## src/rtl/pipe_pkg.sv

```systemverilog
// Shared definitions for the execute stage: ALU operation codes, FSM state encoding
// and the helper that picks out the operations handled by the iterative unit.
package pipe_pkg;

  localparam logic [3:0] OP_ADD   = 4'd0;
  localparam logic [3:0] OP_SUB   = 4'd1;
  localparam logic [3:0] OP_AND   = 4'd2;
  localparam logic [3:0] OP_OR    = 4'd3;
  localparam logic [3:0] OP_XOR   = 4'd4;
  localparam logic [3:0] OP_SLL   = 4'd5;
  localparam logic [3:0] OP_SRL   = 4'd6;
  localparam logic [3:0] OP_SRA   = 4'd7;
  localparam logic [3:0] OP_SLT   = 4'd8;
  localparam logic [3:0] OP_SLTU  = 4'd9;
  localparam logic [3:0] OP_MUL   = 4'd10;
  localparam logic [3:0] OP_DIVU  = 4'd11;
  localparam logic [3:0] OP_REMU  = 4'd12;
  localparam logic [3:0] OP_PASSB = 4'd13;
  localparam logic [3:0] OP_PASSA = 4'd14;
  localparam logic [3:0] OP_RSVD  = 4'd15;

  localparam logic [1:0] ST_IDLE = 2'd0;
  localparam logic [1:0] ST_BUSY = 2'd1;
  localparam logic [1:0] ST_DONE = 2'd2;

  function automatic logic is_multi(input logic [3:0] op);
    return (op == OP_MUL) || (op == OP_DIVU) || (op == OP_REMU);
  endfunction

endpackage

```

## src/rtl/mdu_iter.sv

```systemverilog
// Iterative multiply / unsigned divide datapath: one shift-add or restoring-divide
// step per i_step; the step count is owned by the caller.
module mdu_iter
  import pipe_pkg::*;
#(
  parameter int W = 16
) (
  input  logic         clk,
  input  logic         rst,
  input  logic         i_start,
  input  logic         i_step,
  input  logic [3:0]   i_op,
  input  logic [W-1:0] i_a,
  input  logic [W-1:0] i_b,
  output logic [W-1:0] o_result
);

  logic [3:0]   r_op;
  logic [W-1:0] r_acc;
  logic [W-1:0] r_b;
  logic [W-1:0] r_q;
  logic [W-1:0] r_rem;

  logic [W:0]   w_shifted;
  logic [W-1:0] w_diff;
  logic         w_fits;

  // A zero divisor always "fits", which naturally yields all-ones quotient and remainder = dividend.
  always_comb begin
    w_shifted = {r_rem, r_q[W-1]};
    w_fits    = (w_shifted >= {1'b0, r_b});
    w_diff    = w_shifted[W-1:0] - r_b;
  end

  always_ff @(posedge clk or posedge rst) begin
    if (rst) begin
      r_op  <= OP_ADD;
      r_acc <= '0;
      r_b   <= '0;
      r_q   <= '0;
      r_rem <= '0;
    end else if (i_start) begin
      r_op  <= i_op;
      r_acc <= '0;
      r_rem <= '0;
      r_b   <= (i_op == OP_MUL) ? i_a : i_b;
      r_q   <= (i_op == OP_MUL) ? i_b : i_a;
    end else if (i_step) begin
      if (r_op == OP_MUL) begin
        if (r_q[0]) r_acc <= r_acc + r_b;
        r_b <= r_b << 1;
        r_q <= r_q >> 1;
      end else if (w_fits) begin
        r_rem <= w_diff;
        r_q   <= {r_q[W-2:0], 1'b1};
      end else begin
        r_rem <= w_shifted[W-1:0];
        r_q   <= {r_q[W-2:0], 1'b0};
      end
    end
  end

  always_comb begin
    case (r_op)
      OP_MUL:  o_result = r_acc;
      OP_DIVU: o_result = r_q;
      OP_REMU: o_result = r_rem;
      default: o_result = '0;
    endcase
  end

endmodule

```

## src/rtl/ex_stage.sv

```systemverilog
// Execute stage: single-cycle ALU plus iterative MUL/DIV/REM, registered as the
// EX/MEM boundary. Stall holds the ID/EX latch while the iterative unit runs.
module ex_stage
  import pipe_pkg::*;
#(
  parameter int W     = 16,
  parameter int ITERS = 16
) (
  input  logic         clk,
  input  logic         rst,
  input  logic [W-1:0] readData0,
  input  logic [W-1:0] readData1,
  input  logic [3:0]   ALUOp,
  input  logic         ReadMem,
  input  logic         WriteMem,
  input  logic [W-1:0] DataIn,
  input  logic [1:0]   quarter,
  input  logic         write,
  input  logic [3:0]   writeReg,
  input  logic         flush,
  output logic         stall,
  output logic [W-1:0] o_aluResult,
  output logic         o_ReadMem,
  output logic         o_WriteMem,
  output logic [W-1:0] o_DataIn,
  output logic [1:0]   o_quarter,
  output logic         o_write,
  output logic [3:0]   o_writeReg
);

  localparam int CW = $clog2(ITERS);

  logic [1:0]    r_state;
  logic [CW-1:0] r_cnt;
  logic          r_lReadMem;
  logic          r_lWriteMem;
  logic [W-1:0]  r_lDataIn;
  logic [1:0]    r_lQuarter;
  logic          r_lWrite;
  logic [3:0]    r_lWriteReg;

  logic          w_isMulti;
  logic          w_start;
  logic          w_step;
  logic          w_loadLive;
  logic          w_loadDone;
  logic [3:0]    w_shamt;
  logic [W-1:0]  w_aluResult;
  logic [W-1:0]  w_mduResult;

  assign w_isMulti  = is_multi(ALUOp);
  assign w_start    = !flush && (r_state == ST_IDLE) && w_isMulti;
  assign w_step     = !flush && (r_state == ST_BUSY);
  assign w_loadLive = !flush && (r_state == ST_IDLE) && !w_isMulti;
  assign w_loadDone = !flush && (r_state == ST_DONE);
  assign stall      = !rst && !flush &&
                      (((r_state == ST_IDLE) && w_isMulti) || (r_state == ST_BUSY));

  always_comb begin
    w_shamt     = readData1[3:0];
    w_aluResult = '0;
    case (ALUOp)
      OP_ADD:   w_aluResult = readData0 + readData1;
      OP_SUB:   w_aluResult = readData0 - readData1;
      OP_AND:   w_aluResult = readData0 & readData1;
      OP_OR:    w_aluResult = readData0 | readData1;
      OP_XOR:   w_aluResult = readData0 ^ readData1;
      OP_SLL:   w_aluResult = readData0 << w_shamt;
      OP_SRL:   w_aluResult = readData0 >> w_shamt;
      OP_SRA:   w_aluResult = W'($signed(readData0) >>> w_shamt);
      OP_SLT:   w_aluResult = {{(W-1){1'b0}}, ($signed(readData0) < $signed(readData1))};
      OP_SLTU:  w_aluResult = {{(W-1){1'b0}}, (readData0 < readData1)};
      OP_PASSB: w_aluResult = readData1;
      OP_PASSA: w_aluResult = readData0;
      default:  w_aluResult = '0;
    endcase
  end

  mdu_iter #(.W(W)) u_mdu (
    .clk      (clk),
    .rst      (rst),
    .i_start  (w_start),
    .i_step   (w_step),
    .i_op     (ALUOp),
    .i_a      (readData0),
    .i_b      (readData1),
    .o_result (w_mduResult)
  );

  // Controls are captured at accept time because upstream is free to move on once stall drops.
  always_ff @(posedge clk or posedge rst) begin
    if (rst) begin
      r_state     <= ST_IDLE;
      r_cnt       <= '0;
      r_lReadMem  <= 1'b0;
      r_lWriteMem <= 1'b0;
      r_lDataIn   <= '0;
      r_lQuarter  <= '0;
      r_lWrite    <= 1'b0;
      r_lWriteReg <= '0;
    end else if (flush) begin
      r_state <= ST_IDLE;
      r_cnt   <= '0;
    end else begin
      case (r_state)
        ST_IDLE: begin
          if (w_isMulti) begin
            r_state     <= ST_BUSY;
            r_cnt       <= CW'(ITERS - 1);
            r_lReadMem  <= ReadMem;
            r_lWriteMem <= WriteMem;
            r_lDataIn   <= DataIn;
            r_lQuarter  <= quarter;
            r_lWrite    <= write;
            r_lWriteReg <= writeReg;
          end
        end
        ST_BUSY: begin
          if (r_cnt == '0) r_state <= ST_DONE;
          else             r_cnt   <= r_cnt - CW'(1);
        end
        default: r_state <= ST_IDLE;
      endcase
    end
  end

  // Anything other than a live single-cycle op or a finished multi op leaves a bubble.
  always_ff @(posedge clk or posedge rst) begin
    if (rst) begin
      o_aluResult <= '0;
      o_ReadMem   <= 1'b0;
      o_WriteMem  <= 1'b0;
      o_DataIn    <= '0;
      o_quarter   <= '0;
      o_write     <= 1'b0;
      o_writeReg  <= '0;
    end else if (w_loadLive) begin
      o_aluResult <= w_aluResult;
      o_ReadMem   <= ReadMem;
      o_WriteMem  <= WriteMem;
      o_DataIn    <= DataIn;
      o_quarter   <= quarter;
      o_write     <= write;
      o_writeReg  <= writeReg;
    end else if (w_loadDone) begin
      o_aluResult <= w_mduResult;
      o_ReadMem   <= r_lReadMem;
      o_WriteMem  <= r_lWriteMem;
      o_DataIn    <= r_lDataIn;
      o_quarter   <= r_lQuarter;
      o_write     <= r_lWrite;
      o_writeReg  <= r_lWriteReg;
    end else begin
      o_aluResult <= '0;
      o_ReadMem   <= 1'b0;
      o_WriteMem  <= 1'b0;
      o_DataIn    <= '0;
      o_quarter   <= '0;
      o_write     <= 1'b0;
      o_writeReg  <= '0;
    end
  end

endmodule

```

## config.mk

```make
export PLATFORM = ihp-sg13g2
export DESIGN_NAME = ex_stage
export DESIGN_NICKNAME = d
export VERILOG_FILES = /design/src/rtl/pipe_pkg.sv /design/src/rtl/mdu_iter.sv /design/src/rtl/ex_stage.sv
export SDC_FILE = /design/constraint.sdc
export NUM_CORES = 1
export LEC_CHECK = 0
export ABC_AREA = 1
export BUFFER_PORTS_ARGS = -buffer_cell sg13g2_buf_2
export CAP_MARGIN = 10
export CORE_MARGIN = 17
export CORE_UTILIZATION = 30
export CTS_CLUSTER_DIAMETER = 80
export DETAILED_ROUTE_END_ITERATION = 6
export PLACE_DENSITY = 0.51
export SLEW_MARGIN = 20
export SYNTH_ARGS = -nofsm -noshare
export SYNTH_HDL_FRONTEND = slang
export SYNTH_HIERARCHICAL = 1
export SYNTH_SLANG_ARGS = --single-unit
```

## constraint.sdc

```tcl
create_clock -name clk -period 2.3 [get_ports clk]
set_input_delay 0.345 -clock clk [delete_from_list [all_inputs] [get_ports clk]]
set_output_delay 0.345 -clock clk [all_outputs]
set_load 0.05 [all_outputs]
```

; Word level (Yosys, flattened, before mapping)
; Cells that the tools add are included.
; Widths: inputs -> output; s select.
[word_totals]
reg_bits = 140
[classes]
n_mux = 41
shifts = 3
bitwise = 4
eq_ne = 23
magnitude_cmp = 3
n_reduce_logical = 27
add_sub_neg = 5
[ops]
columns = cell, count
row1 = $mux 16, 20
row2 = $pmux 16 s12, 1
row3 = $pmux 16 s3, 1
row4 = $eq 4x4->1 const B, 10
row5 = $add 16x16->16, 2
row6 = $lt 16x16->1, 2
row7 = $sub 16x16->16, 2
row8 = $mux 4, 5
row9 = $ge 17x16->1, 1
row10 = $and 16x16->16, 1
row11 = $eq 4x3->1 const B, 4
row12 = $or 16x16->16, 1
row13 = $shl 16x4->16, 1
row14 = $shr 16x4->16, 1
row15 = $sshr 16x4->16, 1
row16 = $xor 16x16->16, 1
row17 = $mux 2, 5
row18 = $reduce_and 3->1, 3
row19 = $eq 4x2->1 const B, 2
row20 = $logic_and 1x1->1, 8
row21 = $logic_not 4->1, 2
row22 = $pmux 4 s2, 1
row23 = $mux 1, 7
row24 = $ne 3x3->1 const B, 2
row25 = 14 further kinds, 22

; Depth between registers and ports, before layout
; Gate-level depths: netlist of run 1.
[depth]
word_depth = 6
depth_mapped = 32
depth_no_buf = 31

; Hierarchy
; Netlist of run 1, hierarchy kept.
[by_module_without_submodules]
columns = mod, seq_area_each_um2, instances, cells_per_inst, area_each_um2
row1 = ex_stage, 3527.2, 1, 956, 10896.7
row2 = mdu_iter, 3331.2, 1, 735, 9113.0

; Worst setup path before layout of run 1
; No wires, ideal clock.
[synth_timing]
path_type = input port to flip-flop
start = input port ALUOp[0]
end = register u_mdu.r_acc[12]
t_required_ns = 2.168
t_arrival_ns = 2.180
path_stages = 18
path_buffers = 6
path_slack_ns = -0.012
cell_sequence = buf_1 -> nor2_1 -> a21o_1 -> nand2_1 -> buf_1 -> inv_1 -> buf_1 -> nor2_1 -> buf_1 -> nor2_1 -> buf_2 -> inv_1 -> a21oi_1 -> inv_1 -> nor2_1 -> buf_2 -> nand3_1 -> o21ai_1
[synth_via]
elab_chain_len = 6
elab_cells_between_ends = 11
cone_classes = 3 x eq/ne / 1 x mux / 7 x reduce/logical
[synth_rtl]
columns = element, line
row1 = start: declaration, ex_stage.sv:13  ; input logic [3:0] ALUOp,
row2 = $eq 4x4->1, pipe_pkg.sv:27  ; return (op == OP_MUL) || (op == OP_DIVU) || (op == OP_REMU);
row3 = $logic_or 1x1->1, pipe_pkg.sv:27
row4 = $logic_or 1x1->1 *, pipe_pkg.sv:27
row5 = $logic_and 1x1->1 *, ex_stage.sv:52  ; assign w_start = !flush && (r_state == ST_IDLE) && w_isMulti;
row6 = via w_start, ex_stage.sv:43  ; logic w_start;
row7 = $reduce_bool 2->1 (no line), n/a
row8 = $reduce_and 3->1 (no line), n/a
row9 = end signal: assignment, mdu_iter.sv:50  ; if (r_q[0]) r_acc <= r_acc + r_b;
row10 = end: declaration, mdu_iter.sv:19  ; logic [W-1:0] r_acc;
; Mark *: on every way through the listed nets, which the timed path passes. The rest lies on a longest branch.
; A chain may end at the register's enable or synchronous reset.

; Final worst setup path of run 1
[layout_timing]
start = register u_mdu.r_b[0]
end = register u_mdu.r_rem[6]
[layout_via]
elab_chain_len = 5
elab_cells_between_ends = 6
cone_classes = 1 x add/sub / 1 x order compare / 4 x mux
[layout_rtl]
columns = element, line
row1 = start: declaration, mdu_iter.sv:20  ; logic [W-1:0] r_b;
row2 = start signal: assignment, mdu_iter.sv:46  ; r_b <= (i_op == OP_MUL) ? i_a : i_b;
row3 = start signal: assignment, mdu_iter.sv:51  ; r_b <= r_b << 1;
row4 = $sub 16x16->16 / $ge 17x16->1 (equally long branches), "mdu_iter.sv:32, mdu_iter.sv:31"
row5 = $mux 16 *, mdu_iter.sv:53  ; end else if (w_fits) begin
row6 = $mux 16 *, mdu_iter.sv:49  ; if (r_op == OP_MUL) begin
row7 = $mux 16 *, mdu_iter.sv:48  ; end else if (i_step) begin
row8 = $mux 16 *, mdu_iter.sv:42  ; end else if (i_start) begin
row9 = end signal: assignment, mdu_iter.sv:54  ; r_rem <= w_diff;
row10 = end signal: assignment, mdu_iter.sv:57  ; r_rem <= w_shifted[W-1:0];
row11 = end: declaration, mdu_iter.sv:22  ; logic [W-1:0] r_rem;
; Mark *: on every way between the ends. The rest lies on a longest branch, timed or not. The select of a mux whose other input is x is not followed.

==> run metrics, run 1 <==
outcome finished with violations; violated checks max-fanout violations; Final Cycle Share 0.991; worst vdd ir roughly 20000 µV; Fin Hold WS 0.147 ns; cts hold-fix bufs 0; detailed placement HPWL 46800 µm; total number of vias between 10000 and 15000; drt pass-1 iters 5; first-pass GRT wire length 85100 µm; Gate Count Post-Synth 1691; total core area 65300 µm²; Tot GR Track Use 0.0858; Die H between 200 and 300 µm; Synth Flop Type dfrbpq_1; crit path DAT ~2.5 ns; fin crit period 2.28 ns; Initial Util 0.307; initial antenna violation count 0; Synth Cell Area about 20000 µm²; internal power 7.47 mW; post-synth cell types 35; CP Launch Type flip-flop; Syn Nets 1755; commonest cells after routing, fill and taps aside nand2_1 (353), inv_1 (237), buf_1 (202); placed cells 1900; final instance area roughly 23000 µm²; Remaining DRCs 0; Avg WL per Cell 28.6 µm; share of total power in combinational logic 0.273; die area 85400 µm²; clock share of power 0.287; max-slew violation count 0; Rows 67; vias in the first global route roughly 12000; Worst R2R Setup Slack 0.02 ns; Final Non-Filler Cells 1987; DRT Wirelength 56900 µm; Max Clk Rate between 400 and 500 MHz; PD cells approximately 450 nW/µm²; number of port buffers 105; Seq/Total Area, Yosys 0.343; Layout area overhead 16.6%; Clock Pin Slew Worst Setup and Hold Paths 0.03 ns; static leakage power 2710 nW; actual slew at the worst max-slew pin between 0.5 and 0.6 ns; TritonCTS clock tree done; worst-path fanout max 7; commonest non-fill, non-tap cell in the layout nand2_1; GP Congestion 0.537; max_cap viols 0; RSZ-0062 raised after global routing true; Post-DRT Antenna Nets 0; WP data required 2.55 ns; Via density around 6.2; Max clock buf depth 3; slew margin rel. 0.772; critical setup path kind flip-flop to flip-flop; Root Buffer buf_8; final design utilization 0.358; largest net degree at the start of global routing 17; switch share 0.292; Final Hold Vio Count 0; placed cell area 21500 µm²; gr ovfl total 0; mean cell area of the mapped netlist ~12 µm²; Tapcells 0; max-fanout violation count 1; Clock Skew roughly 0.016 ns; Final #Nets approximately 2000; # setup viols final 0; # IOs 106; Initial DRC Count between 700 and 800; NetSw 3.08 mW; H-tree lvl count 5; Critical Path End Type flip-flop; Inserted Clock Buffers 49; share of cells above drive strength 1 0.131; flops & latches, synth 140; synth warn 4; final setup TNS 0 ns; Die Span X 292 µm; clk sinks 140; Reg power frac 0.440; worst hold path class input pin to flip-flop; latest clock arrival within the worst-skew pair around 0.38 ns; Fillers about 4500
## worst max-delay path, cell delays in order (launching register included)
cell and delay [ns]:
dfrbpq_2 0.19, inv_4 0.03, nor2_2 0.04, o21ai_1 0.16, nand2_2 0.09, nand2_2 0.04
nand2_2 0.05, nand3_1 0.06, nand3_1 0.13, nand2_2 0.06, nand3_1 0.11, nand2_2 0.07
nand3_1 0.11, nand2_2 0.06, nand3_1 0.11, nand2_2 0.05, nand3_1 0.12, nand2_2 0.06
nand3_1 0.13, nand2_2 0.16, inv_4 0.07, buf_8 0.09, nand2_2 0.03, nand3_1 0.07
nand2_1 0.05
## layout make-up
| cell class | instances | area (µm²) | share of cell area |
|---|---|---|---|
| multi-input cells | 1218 | 10800 | 0.465 |
| flip-flops and latches | 140 | 6860 | 0.294 |
| repair buffers | 335 | 2770 | 0.119 |
| clock buffers | 49 | 1500 | 0.0644 |
| inverters | 232 | 1290 | 0.0551 |
| clock inverters | 12 | 65.3 | 0.00280 |
| diodes | 1 | 5.44 | 0.000233 |
## state kept, by name (all words and copies together), names as in the netlist, 4 cells and up
signal and count:
u_mdu/r_b 16, u_mdu/r_op 4, o_DataIn 16, r_lWriteReg 4, u_mdu/r_q 16, o_aluResult 16
o_writeReg 4, r_cnt 4, r_lDataIn 16, u_mdu/r_rem 16, u_mdu/r_acc 16
## cell families (layout without fill, tap and decap cells)
kind of cell,after synthesis,count (layout),synth area share
and+or+nand+nor,768,768,0.312
buffers and inverters,333,628,0.118
AOI/OAI and AO/OA,417,417,0.202
other,0,1,0
muxes,5,5,0.00453
xor gates and xnor gates,28,28,0.0203
DFF,140,140,0.343
## layer usage
layer,share of wire,up-vias,GRT usage,routed length [µm]
Metal5,0.0012,-,0,71
Metal4,0.047,6,0.00220,2660
Metal3,0.42,377,0.131,24000
Metal2,0.53,5641,0.219,30100
Metal1,-,6209,-,-
## synth_stat cells, drive strengths merged (8+ instances only)
cell    instances  area (µm²)
nand2         409        3130
inv           232        1280
o21ai         195        1770
a21oi         147        1330
nor2          146        1080
dfrbpq        140        6860
nand3         108         980
buf           100        1060
nand2b         39         376
a22oi          36         391
a221oi         31         450
xnor2          17         247
nor2b          16         149
nor3           14         134
nand4          13         142
xor2           11         160
a21o            8         102
nand3b          8         102
## through the flow
stage | total power [mW] | setup WS (ns)
final | 10.5 | 0.0204
after global routing | 11.1 | -0.162
after CTS | 10.4 | 0.00656
after detailed placement | 7.35 | -0.00682
after global placement | 7.30 | 0.0323
after floorplan | 6.72 | 0.0756
## power by group through the flow
stage | Sequential, mW | Clock, mW | Combinational, mW
floorplan | 4.59 | 0 | 2.13
global placement | 4.66 | 0 | 2.64
detailed placement | 4.67 | 0 | 2.68
CTS | 4.65 | 3.06 | 2.70
global route | 4.72 | 3.19 | 3.21
finish | 4.65 | 3.02 | 2.88
## worst paths after layout
check / from / end / cells after the start
max in group asynchronous: rst / u_mdu/r_acc[11] / 5
min in group asynchronous: rst / u_mdu/r_q[13] / 2
setup / recovery: u_mdu/r_b[0] / u_mdu/r_rem[6] / 24
setup reg to reg: u_mdu/r_b[0] / u_mdu/r_rem[6] / 24
hold / removal: DataIn[13] / o_DataIn[13] / 3
hold reg to reg: r_lQuarter[0] / o_quarter[0] / 2
## timing repair
| action | in CTS | in global routing |
|---|---|---|
| resized for setup | 0 | 24 |
| setup buffers | 0 | 25 |
| setup endpoints to repair | 0 | 20 |
Note: power is estimated with default switching activity, not from simulation.
==> inputs of run 2 (changes only) <==
ABC_AREA = default   (was 1)
HOLD_SLACK_MARGIN = 0.05   (was default)
==> run metrics, run 2 <==
outcome finished with violations; violated checks max-fanout violations; synth warn 4; Synth Flop Type dfrbpq_1; most numerous cell in the Yosys netlist o21ai_1; Worst R2R Setup Slack 0.32 ns; Final #Nets 2011; Inserted Clock Buffers around 50; Die H 308 µm; Tapcells 0; H-tree lvl count 5; Synth top area share 0.305; total number of vias 13222; placed cells 1896; setup bufs post-CTS 0; max-fanout violation count 1; Final Cycle Share 0.862; Layout area overhead 12.4%; flops & latches, synth 140; commonest non-fill, non-tap cell in the layout buf_1; Initial Util 0.306; number of port buffers 105; gr ovfl total 0; worst-path fanout max 8; Yosys top cell by area dfrbpq_1; die area roughly 95000 µm²; # setup viols final 0; vias in the first global route 13247; share of cells above drive strength 1 0.0956; worst r2r dst u_mdu/r_acc[15]; cts hold-fix bufs 0; antenna fix cells 0; TritonCTS clock tree done; PD cells between 400 and 500 nW/µm²; static leakage power 3100 nW; largest net degree at the start of global routing 17; Syn Nets between 1500 and 2000; critical setup path kind flip-flop to flip-flop; Seq/Total Area, Yosys 0.305; Synth Cell Area 22500 µm²; clk sinks between 100 and 150; post-synth cell types 39; slew margin rel. 0.817; mean cell area of the mapped netlist 13.0 µm²; # IOs 106; Final Hold Vio Count 0; final setup TNS 0 ns; Die Span X 308 µm; Rows a little over 70; latest clock arrival within the worst-skew pair about 0.38 ns; Synth top cells by count o21ai_1 (179), nor2_1 (162), a21oi_1 (156), nand2_1 (152), buf_1 (147); Via density 6.76; CP Launch Type flip-flop; Clock Pin Slew Worst Setup and Hold Paths ~0.030 ns; Post-DRT Antenna Nets 0; Worst Reg-to-Reg Cells 11; first-pass GRT wire length 96000 µm; Hold Startpoint DataIn[6]; worst vdd ir 15500 µV; RSZ-0062 raised after global routing false; WHS Endpoint o_DataIn[6]; WHS Path Cells 3; Remaining DRCs 0; placed cell area around 24000 µm²; Gate Count Post-Synth 1724; Critical Path End Type flip-flop; crit path DAT approximately 2.2 ns; WP data required 2.55 ns; Root Buffer buf_8; actual slew at the worst max-slew pin 0.458 ns; top cells by area in the synthesized netlist dfrbpq_1 (31%), o21ai_1 (7.2%), a21oi_1 (6.3%); worst hold path class input pin to flip-flop; initial antenna violation count 0; drt pass-1 iters 5; GP Congestion 0.518; commonest cells after routing, fill and taps aside buf_1 (230), o21ai_1 (179), nor2_1 (162); Max Clk Rate roughly 500 MHz; total core area 73300 µm²; final instance area roughly 25000 µm²; fin crit period 1.98 ns; Tot GR Track Use 0.0871; Final Non-Filler Cells 1957; Clock Skew 0.0152 ns; max-slew violation count 0; detailed placement HPWL 52200 µm; Avg WL per Cell roughly 33 µm; launching point of the worst reg2reg path u_mdu/r_b[5]; Max clock buf depth 3; DRT Wirelength roughly 64000 µm; Post-CTS Resized 0; max_cap viols 0; Initial DRC Count ~1000
run 2: kinds of logic (layout without fill, tap and decap cells):
logic type | Yosys count | count (layout) | share of synthesized area
AO/OA/AOI/OAI | 507 | 507 | 0.230
buffers and inverters | 281 | 514 | 0.0960
multiplexers | 82 | 82 | 0.0778
flip-flops | 140 | 140 | 0.305
XOR/XNOR | 73 | 73 | 0.0472
AND/OR/NAND/NOR | 641 | 641 | 0.244
run 2: power by group:
part           internal (mW)  switching (mW)
Combinational           1.42            2.01
Sequential              4.16           0.462
Clock                   2.08           0.961
Total                   7.67            3.43
run 2: worst max-delay path, cell delays in order (launching register included):
cell	delay, ns
dfrbpq_1	0.30
buf_1	0.17
nor2_1	0.06
a21oi_1	0.11
nand3_1	0.14
a22oi_1	0.26
nand4_1	0.17
and4_1	0.14
a221oi_1	0.13
or3_1	0.13
nand3_1	0.09
mux2_1	0.16
run 2: layer usage:
metal / global-route usage / routed length (µm)
Metal3: 0.155 / 31900
Metal4: 0.00184 / 2700
Metal2: 0.195 / 29200
Metal5: 0 / 50
run 2: stage by stage:
| stage | power (mW) | worst slack, ns | hold slack (ns) | util |
|---|---|---|---|---|
| 2_1_floorplan | 7.33 | 0.0229 | 0.267 | - |
| 3_3_place_gp | 8.00 | 0.0804 | 0.287 | 0.323 |
| 3_5_place_dp | 8.05 | 0.0731 | 0.288 | 0.323 |
| 4_1_cts | 11.1 | 0.186 | 0.117 | 0.344 |
| 5_1_grt | 11.7 | 0.0697 | 0.0974 | 0.344 |
| 6_report | 11.1 | 0.318 | 0.151 | 0.344 |
run 2: cell type report:
cell class / count / area [µm²]
timing repair buffer: 355 / 2830
multi-input combinational: 1303 / 13500
inverter: 98 / 539
sequential: 140 / 6860
fill: 4913 / 48100
clock buffer: 49 / 1500
clock inverter: 12 / 65.3
run 2: worst max-delay path by stage:
stage               cells past startpoint         start               to
floorplan                              17      ALUOp[0]  u_mdu/r_rem[15]
global placement                       11  readData1[0]   o_aluResult[7]
detailed placement                     11  readData1[0]   o_aluResult[7]
CTS                                    11  u_mdu/r_b[0]   u_mdu/r_rem[0]
global route                           11  u_mdu/r_b[2]   u_mdu/r_rem[0]
finish                                 11  u_mdu/r_b[5]  u_mdu/r_acc[15]
==> inputs of run 3 (changes only) <==
CORE_ASPECT_RATIO = 1.1   (was default)
==> run metrics, run 3 (synthesized netlist as in run 2, its figures left out) <==
actual slew at the worst max-slew pin between 0.4 and 0.5 ns; critical setup path kind flip-flop to flip-flop; max_cap viols 0; initial antenna violation count 0; total core area 73800 µm²; share of total power in combinational logic 0.287; Fin Hold WS 0.212 ns; outcome finished with violations; # IOs between 100 and 150; final setup TNS 0 ns; GP Congestion 0.552; die area 94700 µm²; worst-path fanout max 8; Max Clk Rate 486 MHz; DRT Wirelength 64500 µm; Die Span X just under 300 µm; vias in the first global route 12741; Critical Path End Type flip-flop; Post-DRT Antenna Nets 0; antenna fix cells 0; worst hold path class input pin to flip-flop; CP max stage delay 0.35 ns; clk sinks 140; Via density 6.89; Tot GR Track Use 0.0869; CP bufs+invs 1; Clock Skew 0.00927 ns; Clock Pin Slew Worst Setup and Hold Paths ~0.02 ns; Initial DRC Count 974; worst vdd ir ~14000 µV; slew margin rel. 0.832; Slowest cell on crit path nand3_1; max-fanout violation count 1; RSZ-0062 raised after global routing false; Max clock buf depth 3; largest net degree at the start of global routing 17; total number of vias approximately 13000; Inserted Clock Buffers 49; Rows 75; H-tree lvl count 5; first-pass GRT wire length 94900 µm; commonest non-fill, non-tap cell in the layout buf_1; CP Launch Type flip-flop; clock share of power 0.340; switch share 0.289; Layout area overhead 15.3%; Final Hold Vio Count 0; fin crit period roughly 2.1 ns; crit path DAT 2.22 ns; Final Power around 12 mW; cts hold-fix bufs 0; share of cells above drive strength 1 0.0992; max-slew violation count 0; TritonCTS clock tree done; latest clock arrival within the worst-skew pair 0.29 ns; Reg power frac 0.374; commonest cells after routing, fill and taps aside buf_1 (212), o21ai_1 (179), nor2_1 (162); Tapcells 0; Fillers 4938; detailed placement HPWL approximately 53000 µm; NetSw 3.55 mW; critical path, cell by cell nand2b_1, a21oi_1, a221oi_1, nor4_1, a21o_1, nand3_1, nand3_1, buf_8, nor2_1, xnor2_1, o21ai_1; Final #Nets 1999; gr ovfl total 0; Final Cycle Share 0.895; drt pass-1 iters 5; Post-CTS Resized 0; Root Buffer buf_16; Initial Util 0.305; placed cell area roughly 24000 µm²; internal power 8.74 mW; Die H 321 µm; CP dominant cell by count nand3_1; PD cells ~470 nW/µm²; number of port buffers 105; setup bufs post-CTS 0; CP top delay family simple AND/OR/NAND/NOR gates; final instance area about 26000 µm²; Remaining DRCs 0; WP data required about 2.5 ns; violated checks max-fanout violations; Avg WL per Cell ~33 µm; # setup viols final 0; static leakage power around 3100 nW
-- run 3: changes by cell type in the layout (fill, tap and decap cells not counted), sizes merged --
cell	delta
buf	-12
-- run 3: path summary, 6_finish.rpt --
path | from | endpoint | slack (ns) | depth (start not counted)
setup / recovery | u_mdu/r_b[0] | u_mdu/r_rem[4] | 0.24 | 11
hold / removal | flush | r_cnt[3] | 0.21 | 2
setup reg to reg | u_mdu/r_b[0] | u_mdu/r_rem[4] | 0.24 | 11
hold reg to reg | r_cnt[2] | r_cnt[2] | 0.30 | 2
max in group asynchronous | rst | u_mdu/r_acc[7] | 1.27 | 4
min in group asynchronous | rst | r_lDataIn[6] | 0.45 | 2
-- run 3: area by class of cell --
cell class / instances / area [µm²] / area share
clock buffers: 49 / 2220 / 0.0858
repair buffers: 343 / 2760 / 0.106
inverters: 98 / 539 / 0.0208
flip-flops and latches: 140 / 6860 / 0.265
clock inverters: 12 / 65.3 / 0.00252
multi-input cells: 1303 / 13500 / 0.519
-- run 3: worst reg2reg max path, stage by stage (launching register included) --
cell	delay (ns)
dfrbpq_1	0.24
nand2b_1	0.12
a21oi_1	0.14
a221oi_1	0.32
nor4_1	0.12
a21o_1	0.16
nand3_1	0.05
nand3_1	0.35
buf_8	0.19
nor2_1	0.08
xnor2_1	0.10
o21ai_1	0.07
-- run 3: power groups by stage --
stage                     registers, mW  clock network, mW  logic, mW
final                              4.60               4.18       3.52
after global routing               4.67               4.34       3.90
after CTS                          4.60               4.20       3.50
after detailed placement           4.62                  0       3.48
after global placement             4.62                  0       3.44
after floorplan                    4.47                  0       2.86
-- run 3: through the flow --
| step | setup WS, ns | cells | util |
|---|---|---|---|
| after floorplan | 0.0229 | 1724 | - |
| after global placement | 0.0985 | 1884 | 0.320 |
| after detailed placement | 0.0742 | 1884 | 0.320 |
| after CTS | 0.211 | 1945 | 0.351 |
| after global routing | 0.00964 | 1945 | 0.351 |
| final | 0.242 | 1945 | 0.351 |
-- run 3: per-layer routing --
layer	GRT usage	wire [µm]	up-vias
Metal1	-	-	6544
Metal2	0.213	32100	6347
Metal3	0.139	29000	494
Metal4	0.00223	3320	14
Metal5	0	73	-
